$ cat src/rtl/mem_port_arbiter.sv
// mem_port_arbiter: shares one single-ported memory between instruction fetch
// (IF) and the load/store unit (LS). A grant is held across multi-beat LS
// sequences, and IF is protected from starvation by a saturating wait counter.
// Optional beat timeout watchdog: define MEM_ARB_TIMEOUT_EN to enable it.
module mem_port_arbiter #(
  parameter int STARVE_LIMIT   = 8,
  parameter int TIMEOUT_CYCLES = 64
) (
  input  logic        clk,
  input  logic        rst_n,
  input  logic        if_req,
  input  logic [31:0] if_addr,
  output logic [31:0] if_rd_data,
  output logic        if_data_ready,
  input  logic        ls_req,
  input  logic [31:0] ls_addr,
  input  logic [31:0] ls_w_data,
  input  logic        ls_w_en,
  output logic [31:0] ls_rd_data,
  output logic        ls_data_ready,
  output logic        mem_req,
  output logic [31:0] mem_addr,
  output logic [31:0] mem_w_data,
  output logic        mem_w_en,
  input  logic [31:0] mem_rd_data,
  input  logic        mem_data_ready,
  output logic        arb_error
);

  typedef enum logic [1:0] {
    IDLE     = 2'd0,
    GRANT_IF = 2'd1,
    GRANT_LS = 2'd2
  } state_t;

  localparam int SW = $clog2(STARVE_LIMIT + 1);
  localparam logic [SW-1:0] STARVE_MAX = SW'(STARVE_LIMIT);
  localparam logic [31:0] TIMEOUT_WORD = 32'hDEADBEEF;

  // Reject parameter values that would make the counters meaningless.
  if (STARVE_LIMIT < 1 || TIMEOUT_CYCLES < 2) begin : g_bad_param
    $error("mem_port_arbiter: STARVE_LIMIT must be >= 1 and TIMEOUT_CYCLES >= 2");
  end

  state_t state, next_state;
  logic [SW-1:0] starve_cnt;
  logic timeout;

`ifdef MEM_ARB_TIMEOUT_EN
  localparam int TW = $clog2(TIMEOUT_CYCLES + 1);
  localparam logic [TW-1:0] BEAT_LAST = TW'(TIMEOUT_CYCLES - 1);

  logic [TW-1:0] beat_cnt;

  // A beat has waited its full budget on this cycle without a memory response.
  assign timeout = (state != IDLE) && !mem_data_ready && (beat_cnt == BEAT_LAST);

  // Beat age counter: restarts whenever a beat completes or no grant is held.
  always_ff @(posedge clk or negedge rst_n) begin
    if (!rst_n) begin
      beat_cnt <= '0;
    end else if (state == IDLE || mem_data_ready || timeout) begin
      beat_cnt <= '0;
    end else begin
      beat_cnt <= beat_cnt + 1'b1;
    end
  end

  // Sticky error flag; only reset can clear it.
  always_ff @(posedge clk or negedge rst_n) begin
    if (!rst_n) begin
      arb_error <= 1'b0;
    end else if (timeout) begin
      arb_error <= 1'b1;
    end
  end
`else
  assign timeout   = 1'b0;
  assign arb_error = 1'b0;
`endif

  // Grant state register.
  always_ff @(posedge clk or negedge rst_n) begin
    if (!rst_n) begin
      state <= IDLE;
    end else begin
      state <= next_state;
    end
  end

  // IF starvation counter: counts cycles IF waits, cleared when IF gets the port.
  always_ff @(posedge clk or negedge rst_n) begin
    if (!rst_n) begin
      starve_cnt <= '0;
    end else if (next_state == GRANT_IF && state != GRANT_IF) begin
      starve_cnt <= '0;
    end else if (if_req && state != GRANT_IF && starve_cnt < STARVE_MAX) begin
      starve_cnt <= starve_cnt + 1'b1;
    end
  end

  // Arbitration, port steering and ready routing, all decoded from the grant state.
  always_comb begin
    next_state    = state;
    mem_req       = 1'b0;
    mem_addr      = 32'h0;
    mem_w_data    = 32'h0;
    mem_w_en      = 1'b0;
    if_data_ready = 1'b0;
    ls_data_ready = 1'b0;
    if_rd_data    = mem_rd_data;
    ls_rd_data    = mem_rd_data;
    case (state)
      IDLE: begin
        if (ls_req && !(if_req && starve_cnt >= STARVE_MAX)) begin
          next_state = GRANT_LS;
        end else if (if_req) begin
          next_state = GRANT_IF;
        end
      end
      GRANT_IF: begin
        mem_req       = 1'b1;
        mem_addr      = if_addr;
        if_data_ready = mem_data_ready;
        if (mem_data_ready) begin
          next_state = IDLE;
        end
        if (timeout) begin
          if_data_ready = 1'b1;
          if_rd_data    = TIMEOUT_WORD;
          next_state    = IDLE;
        end
      end
      GRANT_LS: begin
        mem_req       = ls_req;
        mem_addr      = ls_addr;
        mem_w_data    = ls_w_data;
        mem_w_en      = ls_w_en && ls_req;
        ls_data_ready = mem_data_ready;
        if (!ls_req) begin
          next_state = IDLE;
        end
        if (timeout) begin
          ls_data_ready = 1'b1;
          ls_rd_data    = TIMEOUT_WORD;
          next_state    = IDLE;
        end
      end
      default: begin
        next_state = IDLE;
      end
    endcase
  end

endmodule

$ cat config.mk
export PLATFORM = ihp-sg13g2
export DESIGN_NAME = mem_port_arbiter
export DESIGN_NICKNAME = d
export VERILOG_FILES = /design/src/rtl/mem_port_arbiter.sv
export SDC_FILE = /design/constraint.sdc
export NUM_CORES = 1
export LEC_CHECK = 0
export BUFFER_PORTS_ARGS = -buffer_cell sg13g2_buf_4
export CAP_MARGIN = 10
export CORE_MARGIN = 24
export CORE_UTILIZATION = 28
export DETAILED_ROUTE_END_ITERATION = 12
export PLACE_DENSITY = 0.91
export SKIP_LAST_GASP = 1
export SYNTH_ARGS = -nofsm -noshare
export SYNTH_HDL_FRONTEND = slang
export SYNTH_SLANG_ARGS = --single-unit
$ cat constraint.sdc
create_clock -name clk -period 1 [get_ports clk]
set_input_delay 0.3 -clock clk [delete_from_list [all_inputs] [get_ports clk]]
set_output_delay 0.3 -clock clk [all_outputs]
set_load 0.03 [all_outputs]
## Yosys cells after proc, flatten, opt, wreduce, memory -nomap -nowiden

Index checks and enable logic that the tools add are counted.

| storage, ports and cells | value |
|---|---|
| register bits after elaboration | 6 |
| memories | 0 |
| bits in writable memories | 0 |
| logic and storage cells | 31 |
| output and inout bits | 133 |
| input bits | 134 |
| latch bits | 0 |
| memory bits (read-only) | 0 |

| cells by class | value |
|---|---|
| div/mod/pow operators | 0 |
| equal/unequal tests | 4 |
| order comparisons | 2 |
| multiply operators | 0 |
| add/sub/neg operators | 1 |
| bitwise logic cells | 0 |
| muxes and demuxes | 13 |
| shift operators | 0 |
| reductions and logical operators | 9 |

Operators with widths:

| cell | count |
|---|---|
| $pmux W32 S2 | 1 |
| $mux W32 | 1 |
| $mux W2 | 4 |
| $mux W4 | 2 |
| $logic_and A1 B1 Y1 | 6 |
| $pmux W2 S3 | 1 |
| $add A4 B1 Y4 const B | 1 |
| $eq A2 B1 Y1 const B | 2 |
| $ge A4 B4 Y1 const B | 1 |
| $lt A4 B4 Y1 const B | 1 |
| $mux W1 | 3 |
| $eq A2 B2 Y1 const B | 1 |
| $logic_not A2 Y1 | 1 |
| $ne A2 B1 Y1 const B | 1 |
| $pmux W1 S2 | 1 |
| $reduce_bool A2 Y1 | 1 |
| $logic_not A1 Y1 | 1 |

## Logic depth before layout (Yosys ltp)

Gate-level depths: netlist of the first run.

| depth | value |
|---|---|
| depth after elaboration | 9 |
| gate-level depth with buffers | 6 |
| mapped depth without buffers | 4 |

## Worst setup path before layout of the first run

OpenSTA, ideal clock, no wires.

| timing | value |
|---|---|
| path type | flip-flop to output port |
| from | reg state[1] |
| to | out mem_w_en |
| data required time | 0.700 ns |
| data arrival time | 0.711 ns |
| slack | -0.011 ns |
| buffers on the path | 2 |
| stages on the path, launching flop included | 6 |
| cells stage by stage | dfrbpq_1 inv_1 nor2_2 buf_8 buf_8 and3_1 |

| on the way | value |
|---|---|
| word-level cells in the longest chain between the ends | 2 |

RTL lines:

| element | RTL line | text |
|---|---|---|
| start, declared | 45 | `state_t state, next_state;` |
| start signal, assigned | 87 | `state <= next_state;` |
| $eq A2 B2 Y1 | 113 | `case (state)` |
| $mux W1 | 113 |  |
| end, declared | 24 | `output logic mem_w_en,` |

No other way between the ends.

## Worst setup path in the final report of the first run

| timing | value |
|---|---|
| from | reg state[1] |
| to | out mem_addr[16] |

| on the way | value |
|---|---|
| word-level cells in the longest chain between the ends | 2 |
| elaborated cells on any way between the ends | 3 |
| classes of those cells | 2 x eq/ne; 1 x mux |

RTL lines:

| element | RTL line | text |
|---|---|---|
| $eq A2 B2 Y1 or $eq A2 B1 Y1 (tied branches) | 113 |  |
| $pmux W32 S2 * | 113 |  |
| end, declared | 22 | `output logic [31:0] mem_addr,` |

Every way passes the cells marked *; elsewhere a longest branch is shown, timed or not.

==> impl_metrics.yaml, run 1 <==
outcome:
  outcome: "finished with violations"
  violations: "setup timing"
detailed_routing:
  drc: 0
  detail_route.iter0.violations: 201
  detail-route-antenna-nets: 0
  postRouteWirelength_um: 13000
  wl_per_cell_um: 38.4
  via_count: 1844
  detail_route.first_pass.iterations: 4
  vias_per_cell: 5.42
critical_path:
  worst-endpoint-arrival_ns: 0.97
  timing.rr.start: "state[1]"
  worst_path_largest_cell_delay_ns: 0.20
  timing.critical_path.buf_inv: 5
  crit_required_ns: 0.70
  startpoint_type: "register"
  critical_path.startpoint: "state[1]"
  worstSetupPathType: "register to primary output"
  critPathMostFrequentCell: "buf_8"
  timing.critical_path.cells: "buf_1, nor2b_2, buf_8, buf_8, a22oi_1, inv_2, buf_8"
  timing.critical_path.slowest_stage_cell: "dfrbpq_2"
  timing.critical_path.fanout_max: 8
  crit_path_end_kind: "primary output"
  critical_path.top_delay_family: "buffers and inverters"
placed_design:
  area_of_placed_instances_um2: 4230
  io_buffers: 169
  gp_routability_congestion: 0.634
  placedCellCount: 331
  place.detailed.hpwl_um: 9850
global_route:
  gr-total-overflow: 0
  grt_use_total: 0.0907
  pin_count_of_the_biggest_net_entering_global_routing: 9
  grt_pass1_wl_um: 17000
  grt_pass1_vias: 1870
  antenna_found_initial: 0
final_layout:
  count_of_placed_standard_cells_in_the_final_layout_fillers_left_out: 340
  stdcell_area_um2: 5130
  drive_gt1_frac: 0.721
  layout.nets: 476
  antenna_cells_inserted: 0
  area_growth_pct: 146
sta:
  postLayoutSetupSlackWorst_ns: -0.267
  setup_viol_count_final: 70
  max_freq_mhz: 789
  grt_setup_unrepaired: "true"
  timing_worst_slew_pin_value_ns: 0.156
  report.final.hold_viol_count: 0
  slew_viol_final: 0
  fin_crit_sh: 1.27
  timing.slew.headroom: 0.938
  fin_crit_ns: 1.27
  worst_clock_skew_ns: 0.00130
  number_of_max_fanout_violations_in_the_final_report: 0
floorplan:
  core-area_um2: 7150
  starting_utilization_of_the_core_area: 0.292
  die_area_um2: 18100
  std_cell_rows: 22
  n_tap_cell: 0
  die_h_um: 134
  floorplan.io_pins: 267
  chipWidth_um: 134
clock_network:
  clock_tree.root_cell: "buf_4"
  clkTransAtPathRegs_ns: 0.03
  cts.sink_count: 6
  cts-hold-fix-buffers: 0
  cts.path.max_buffers: 2
  total_cts_buffers: 3
  h-tree-depth: 1
  clkLatencyLatePin_ns: 0.16
  cts_tree: "built"
synth:
  yosys_register_bits: 6
  ys_warn_count: 1
  synthesis.instances: 213
  synth_seq_area_share: 0.141
  yosys_most_used_dff: "dfrbpq_1"
  post_synth_num_cell_types: 24
  synth.cell_area_um2: 2090
  postSynthNetCount: 347
  synthesis.area_per_instance_um2: 9.80
run:
  maxCapViolCount: 0
power_and_ir_drop:
  worst_ir_drop_vdd_uv: 5250
  cellLeakagePower_nw: 221
  power_density_nw_per_um2: 664
hold_path:
  hp_class: "input port to register"
  holdCritStartpoint: "mem_data_ready"
==> synthesized netlist by cell type, types with 2 or more instances <==
| master | number | area (um^2) |
|---|---|---|
| buf_1 | 65 | 472 |
| inv_1 | 37 | 201 |
| buf_4 | 3 | 43.5 |
| nor2b_1 | 3 | 27.2 |
| and2_1 | 35 | 318 |
| a21oi_1 | 2 | 18.1 |
| dfrbpq_1 | 6 | 294 |
| nand2b_1 | 2 | 18.1 |
| buf_8 | 5 | 118 |
| a22oi_1 | 32 | 347 |
| buf_2 | 3 | 27.2 |
| nand2_1 | 2 | 14.5 |
| nand4_1 | 2 | 21.8 |
| nor2_1 | 3 | 21.8 |
| o21ai_1 | 3 | 27.2 |
| xor2_1 | 2 | 29.0 |
==> state kept, by name, summed over array words and instances, names as in the netlist <==
register and flops:
starve_cnt 4, state 2
==> metal layers <==
metal,wire length [um],track usage,vias up
Metal4,756,0.0132,2
Metal5,1,0,-
Metal2,6080,0.211,852
Metal3,6200,0.147,116
Metal1,-,-,874
==> worst paths after layout <==
kind                                 end  slack, ns  depth (start not counted)
max                         mem_addr[16]      -0.27                          7
min                             state[0]       0.33                          2
max reg2reg                starve_cnt[2]      -0.04                          6
min reg2reg                starve_cnt[3]       0.36                          2
max in group asynchronous  starve_cnt[2]       0.64                          1
min in group asynchronous  starve_cnt[0]       0.34                          1
==> metrics by stage <==
step | worst slack (ns) | setup TNS (ns) | power, mW | utilization | hold slack, ns
CTS | -0.222 | -13.36 | 3.31 | 0.715 | 0.325
finish | -0.267 | -14.72 | 3.41 | 0.718 | 0.327
detailed placement | -0.119 | -4.42 | 2.51 | 0.592 | 0.341
floorplan | -0.00339 | -0.102 | 1.71 | - | 0.296
global route | -0.306 | -18.27 | 3.56 | 0.718 | 0.329
global placement | -0.0758 | -3.19 | 2.45 | 0.592 | 0.325
==> cells in the final DEF (no fill, tap or decap), types with 2 or more instances in the layout <==
cell      Yosys  final
inv_2         0     30
dfrbpq_1      6      4
nor2b_1       3      2
and2_1       35     24
dfrbpq_2      0      2
and2_2        0     11
nand4_1       2      2
buf_2         3      6
o21ai_1       3      3
nand2_1       2      2
nor2_1        3      3
nand2b_2      1      2
a21oi_1       2      2
inv_1        37      7
buf_4         3    110
a22oi_1      32     32
buf_8         5     79
xor2_1        2      2
buf_1        65      7
==> timing repair <==
item                       4_1_cts  5_1_grt
pin swaps                       59       12
gates resized for setup         87       19
setup endpoints to repair       68       72
setup buffers                   10        3
==> cell type report <==
class	count	area [um^2]
Multi-Input combinational cell	93	962
Clock buffer	3	43.5
Timing Repair Buffer	200	3570
Fill cell	282	2010
Inverter	37	256
Sequential cell	6	298
Tie cell	1	7.26
==> cells by family (layout without fill, tap and decap cells) <==
kind of cell,after synthesis,after routing,share of synthesized area
XOR/XNOR,2,2,0.0139
buffers and inverters,113,240,0.413
other,1,1,0.00348
flip-flops,6,6,0.141
AND/OR/NAND/NOR,53,53,0.234
AO/OA/AOI/OAI,38,38,0.195
==> where the power goes <==
group / total, mW / internal (mW) / switching, mW
logic: 2.72 / 1.53 / 1.19
registers: 0.525 / 0.455 / 0.0705
clock network: 0.161 / 0.109 / 0.0517
(Power assumes the default switching activity.)
==> run 2, diff against run 1 <==
Settings changed: CORE_UTILIZATION 28 to 25, PLACE_DENSITY 0.91 to 0.86.
Clock period 1 ns to 1.15 ns, I/O delays scaled along.
==> run 2 against run 1 <==
- the run still ends with setup timing unresolved
- global-route usage is 1.4 points lower
- non-clock buffer count is 1 higher
- first-iteration DRC count shrank 44%
- sequential power decreased by 14%
- critical path depth rose by 1
- sequential cell count unchanged
- via count is 5.3% lower
- critical endpoint is now mem_addr[4]
==> impl_metrics.yaml, run 2 (synthesized netlist as in run 1, its figures left out) <==
critical_path:
  timing.critical_path.slowest_stage_cell: "dfrbpq_2"
  timing.critical_path.buf_inv: 6
  timing.critical_path.cells: "inv_2, nor2_2, buf_8, buf_16, buf_16, a22oi_1, inv_1, buf_8"
  crit_path_end_kind: "primary output"
  startpoint_type: "register"
  crit_required_ns: 0.81
  worst_path_largest_cell_delay_ns: 0.20
  timing.critical_path.fanout_max: 7
  worstSetupPathType: "register to primary output"
  worst-endpoint-arrival_ns: 0.94
  critical_path.top_delay_family: "buffers and inverters"
final_layout:
  area_growth_pct: 146
  layout.cells.most_common: "buf_4"
  antenna_cells_inserted: 0
  layout.nets: 477
  top_regs: "starve_cnt x4, state x2"
  drive_gt1_frac: 0.622
  finalCoreUtilization: 0.648
  nFillCells: 360
  stdcell_area_um2: 5140
  flip_flop_count_of_the_largest_register_after_layout: 4
  largest_register: "starve_cnt"
  layout_common_cells: "buf_4 (115), buf_8 (69), inv_1 (33), a22oi_1 (32), and2_1 (26)"
power_and_ir_drop:
  p_clk_frac: 0.049
  power.net_switching_mw: 1.09
  combinationalPowerShare: 0.797
  sequentialPowerShare: 0.154
  worst_ir_drop_vdd_uv: 5130
  cell_internal_pwr_mw: 1.83
  swShare: 0.372
  power_density_nw_per_um2: 568
  total_power_mw: 2.92
  cellLeakagePower_nw: 268
detailed_routing:
  vias_per_cell: 5.12
  via_count: 1747
  detail-route-antenna-nets: 0
  detail_route.iter0.violations: 113
  drc: 0
  routed-wl-metal3_um: 5690
  postRouteWirelength_um: 11800
  detail_route.first_pass.iterations: 4
  wl_metal4_um: 343
  wl_per_cell_um: 34.6
  route.layer.metal2.wl_um: 5760
sta:
  timing_worst_slew_pin_value_ns: 0.197
  fin_crit_sh: 1.12
  grt_setup_unrepaired: "true"
  number_of_max_fanout_violations_in_the_final_report: 0
  max_freq_mhz: 779
  timing.slew.headroom: 0.922
  report.final.hold_viol_count: 0
  worst_clock_skew_ns: 0.00229
  setup_viol_count_final: 68
  slew_viol_final: 0
  fin_crit_ns: 1.28
  postLayoutSetupSlackWorst_ns: -0.134
floorplan:
  chipWidth_um: 139
  floorplan.io_pins: 267
  core-area_um2: 7930
  n_tap_cell: 0
  std_cell_rows: 23
  die_area_um2: 19400
  starting_utilization_of_the_core_area: 0.263
  die_h_um: 139
global_route:
  grt_pass1_vias: 1838
  grt_use_total: 0.0772
  antenna_found_initial: 0
  gr-total-overflow: 0
  grt_pass1_wl_um: 15800
  pin_count_of_the_biggest_net_entering_global_routing: 9
clock_network:
  h-tree-depth: 1
  clkLatencyLatePin_ns: 0.16
  clock_tree.root_cell: "buf_4"
  clkTransAtPathRegs_ns: 0.03
  cts_tree: "built"
  total_cts_buffers: 3
  cts.path.max_buffers: 2
  cts.sink_count: 6
hold_path:
  hp_class: "register to register"
placed_design:
  gp_routability_congestion: 0.644
  area_of_placed_instances_um2: 4180
  io_buffers: 169
  place.detailed.hpwl_um: 9630
outcome:
  violations: "setup timing"
  outcome: "finished with violations"
run:
  maxCapViolCount: 0
run 2: worst paths after layout:
kind,startpoint,end,slack [ns],cells after the start
min in group asynchronous,rst_n,starve_cnt[3],0.39,1
hold / removal,starve_cnt[3],state[1],0.34,1
setup reg to reg,state[1],starve_cnt[2],0.12,7
hold reg to reg,starve_cnt[3],state[1],0.34,1
setup / recovery,state[1],mem_addr[4],-0.13,8
max in group asynchronous,rst_n,state[1],0.74,1
run 2: per-stage QoR:
step / TNS (ns) / setup slack [ns] / hold WS (ns) / cells
2_1_floorplan: 0 / 0.0941 / 0.296 / 213
3_3_place_gp: -0.436 / -0.0289 / 0.332 / 331
3_5_place_dp: -2.05 / -0.0706 / 0.333 / 331
4_1_cts: -5.43 / -0.107 / 0.350 / 341
5_1_grt: -9.75 / -0.182 / 0.376 / 341
6_report: -5.89 / -0.134 / 0.344 / 341
run 2: metal layers:
metal   global-route usage  vias to the layer above  part of all wire
Metal1                   -                      869                 -
Metal2               0.180                      815              0.49
Metal3               0.130                       63              0.48
Metal4             0.00473                        0             0.029
Metal5                   0                        -                 0
run 2: power groups by stage:
stage	Combinational, mW	Sequential, mW	Clock, mW
final	2.33	0.450	0.142
after global routing	2.44	0.456	0.154
after CTS	2.20	0.447	0.143
after detailed placement	1.70	0.447	0
after global placement	1.67	0.439	0
after floorplan	1.02	0.437	0
run 2: layout make-up:
| class | count | area, um^2 | area share |
|---|---|---|---|
| clock buffer | 3 | 43.5 | 0.00848 |
| inverter | 37 | 209 | 0.0406 |
| multi-input combinational | 93 | 945 | 0.184 |
| sequential | 6 | 298 | 0.0579 |
| tie | 1 | 7.26 | 0.00141 |
| timing repair buffer | 201 | 3630 | 0.708 |
run 2: what timing repair did:
item	CTS	global route
setup buffers	8	0
resized for setup	79	25
pin swaps	47	12
setup endpoints to repair	68	68
hold buffers	0	0
==> run 3, diff against run 2 <==
Settings changed: CELL_PAD_IN_SITES_DETAIL_PLACEMENT set to 0, CELL_PAD_IN_SITES_GLOBAL_PLACEMENT set to 2, CORE_ASPECT_RATIO set to 0.6, CORE_UTILIZATION 25 to 10, PLACE_DENSITY 0.86 to 0.9.
==> run 3 against run 2 <==
- the flow still finishes with violations (setup timing)
- global-route usage fell by 3.6 points
- sequential power barely moved
- first-iteration DRC count is 43% lower
- worst setup slack improved by 0.033 ns
- clock skew decreased by 0.0017 ns
- clock-buffer cell count did not move
- routed wire length increased by 3.0%
- critical endpoint is now mem_w_data[17]
==> impl_metrics.yaml, run 3 (synthesized netlist as in run 1, its figures left out) <==
global_route:
  grt_pass1_wl_um: 17100
  metal3_usage: 0.0670
  globalRoutemetal4Util: 0
  grt_use_total: 0.0416
  gr-total-overflow: 0
  antenna_found_initial: 0
  groute.layer.metal2.usage: 0.103
  busiest_layer: "Metal2"
  grt_pass1_vias: 1981
  pin_count_of_the_biggest_net_entering_global_routing: 9
final_layout:
  stdcell_area_um2: 5290
  layout_common_cells: "buf_4 (110), buf_8 (71), inv_1 (33), a22oi_1 (32), and2_1 (31)"
  flip_flop_count_of_the_largest_register_after_layout: 4
  area_growth_pct: 153
  count_of_placed_standard_cells_in_the_final_layout_fillers_left_out: 342
  largest_register: "starve_cnt"
  drive_gt1_frac: 0.611
  top_regs: "starve_cnt x4, state x2"
  layout.nets: 478
  finalCoreUtilization: 0.268
  antenna_cells_inserted: 0
  layout.cells.most_common: "buf_4"
detailed_routing:
  routed-wl-metal3_um: 5300
  via_count: 1664
  vias_per_cell: 4.87
  route.layer.metal2.wl_um: 6780
  detail_route.first_pass.iterations: 4
  wl_per_cell_um: 35.5
  postRouteWirelength_um: 12200
  wl_metal4_um: 76
  drc: 0
  detail-route-antenna-nets: 0
  detail_route.iter0.violations: 64
power_and_ir_drop:
  cellLeakagePower_nw: 983
  cell_internal_pwr_mw: 2.02
  sequentialPowerShare: 0.145
  p_clk_frac: 0.083
  combinationalPowerShare: 0.772
  swShare: 0.353
  power_density_nw_per_um2: 590
  power.net_switching_mw: 1.10
  worst_ir_drop_vdd_uv: 8960
  total_power_mw: 3.12
sta:
  grt_setup_unrepaired: "true"
  setup_viol_count_final: 66
  fin_crit_ns: 1.25
  worst_clock_skew_ns: 0.000563
  slew_viol_final: 0
  report.final.hold_viol_count: 0
  max_freq_mhz: 799
  finalSetupTns_ns: -4.21
  worst_hold_slack_ns: 0.338
  number_of_max_fanout_violations_in_the_final_report: 0
  timing_worst_slew_pin_value_ns: 0.137
  postLayoutSetupSlackWorst_ns: -0.101
  fin_crit_sh: 1.09
  timing.slew.headroom: 0.946
placed_design:
  io_buffers: 169
  place.detailed.hpwl_um: 11000
  gp_routability_congestion: 0.610
  area_of_placed_instances_um2: 4370
  placedCellCount: 333
  pre_cts_slack_ns: -0.0704
critical_path:
  critical_path.top_delay_family: "buffers and inverters"
  timing.critical_path.slowest_stage_cell: "dfrbpq_2"
  startpoint_type: "register"
  crit_path_end_kind: "primary output"
  worst_r2r_path_depth: 7
  timing.critical_path.fanout_max: 8
  worst_path_largest_cell_delay_ns: 0.19
  timing.critical_path.cells: "inv_2, nor2_2, buf_8, buf_16, buf_16, and2_1, buf_8"
  timing.rr.start: "state[1]"
  worstSetupPathType: "register to primary output"
  worst-endpoint-arrival_ns: 0.91
  reg2reg_slack_ns: 0.12
  rr_endpoint: "starve_cnt[2]"
  timing.critical_path.buf_inv: 5
  crit_required_ns: 0.81
floorplan:
  die_h_um: 160
  n_tap_cell: 0
  die_area_um2: 37500
  chipWidth_um: 235
  starting_utilization_of_the_core_area: 0.106
  floorplan.io_pins: 267
  core-area_um2: 19700
  std_cell_rows: 28
hold_path:
  min_delay_worst_endpoint: "starve_cnt[3]"
  hp_class: "register to register"
  holdCritStartpoint: "starve_cnt[1]"
  worstHoldPathCells: 2
outcome:
  outcome: "finished with violations"
  violations: "setup timing"
clock_network:
  total_cts_buffers: 3
  h-tree-depth: 1
  clkTransAtPathRegs_ns: 0.02
  cts_tree: "built"
  cts.sink_count: 6
  clock_tree.root_cell: "buf_8"
  cts.path.max_buffers: 2
  clkLatencyLatePin_ns: 0.12
  cts-hold-fix-buffers: 0
run:
  maxCapViolCount: 0
[run 3: changes by cell type in the layout (fill, tap and decap cells not counted)]
| cell | previous run | this run |
|---|---|---|
| and2_1 | 26 | 31 |
| buf_4 | 115 | 110 |
| buf_1 | 10 | 9 |
| and2_2 | 9 | 4 |
| buf_2 | 4 | 5 |
| buf_8 | 69 | 71 |
| buf_16 | 6 | 10 |
[run 3: power groups by stage]
stage	sequential [mW]	clock, mW	combinational [mW]
2_1_floorplan	0.437	0	1.02
3_3_place_gp	0.444	0	1.85
3_5_place_dp	0.449	0	1.87
4_1_cts	0.450	0.258	2.37
5_1_grt	0.463	0.274	2.55
6_report	0.452	0.258	2.41
[run 3: worst min-delay path: stages (launching register included)]
cell and delay [ns]:
dfrbpq_1 0.19, nand4_1 0.05, a21oi_1 0.06
[run 3: what timing repair did]
action | CTS | global route
setup endpoints to repair | 68 | 69
resized for setup | 76 | 18
pin swaps | 44 | 12
setup buffers | 5 | 1
[run 3: worst max path at each step]
stage | from | endpoint | slack (ns) | cells past startpoint
floorplan | state[1] | mem_w_en | 0.09 | 5
CTS | state[1] | mem_addr[19] | -0.13 | 8
global placement | state[1] | mem_addr[20] | -0.02 | 8
finish | state[1] | mem_w_data[17] | -0.10 | 7
global route | state[1] | mem_addr[19] | -0.19 | 8
detailed placement | state[1] | mem_w_data[20] | -0.07 | 7
[run 3: cell type report]
class / instances / area, um^2
Fill cell: 1354 / 14400
Timing Repair Buffer: 202 / 3760
Multi-Input combinational cell: 93 / 936
Sequential cell: 6 / 298
Inverter: 37 / 209
Clock buffer: 3 / 70.8
Tie cell: 1 / 7.26
[run 3: layer usage]
| layer | vias to the layer above | part of all wire |
|---|---|---|
| Metal4 | 0 | 0.0063 |
| Metal5 | - | 0 |
| Metal3 | 8 | 0.44 |
| Metal2 | 784 | 0.56 |
| Metal1 | 872 | - |
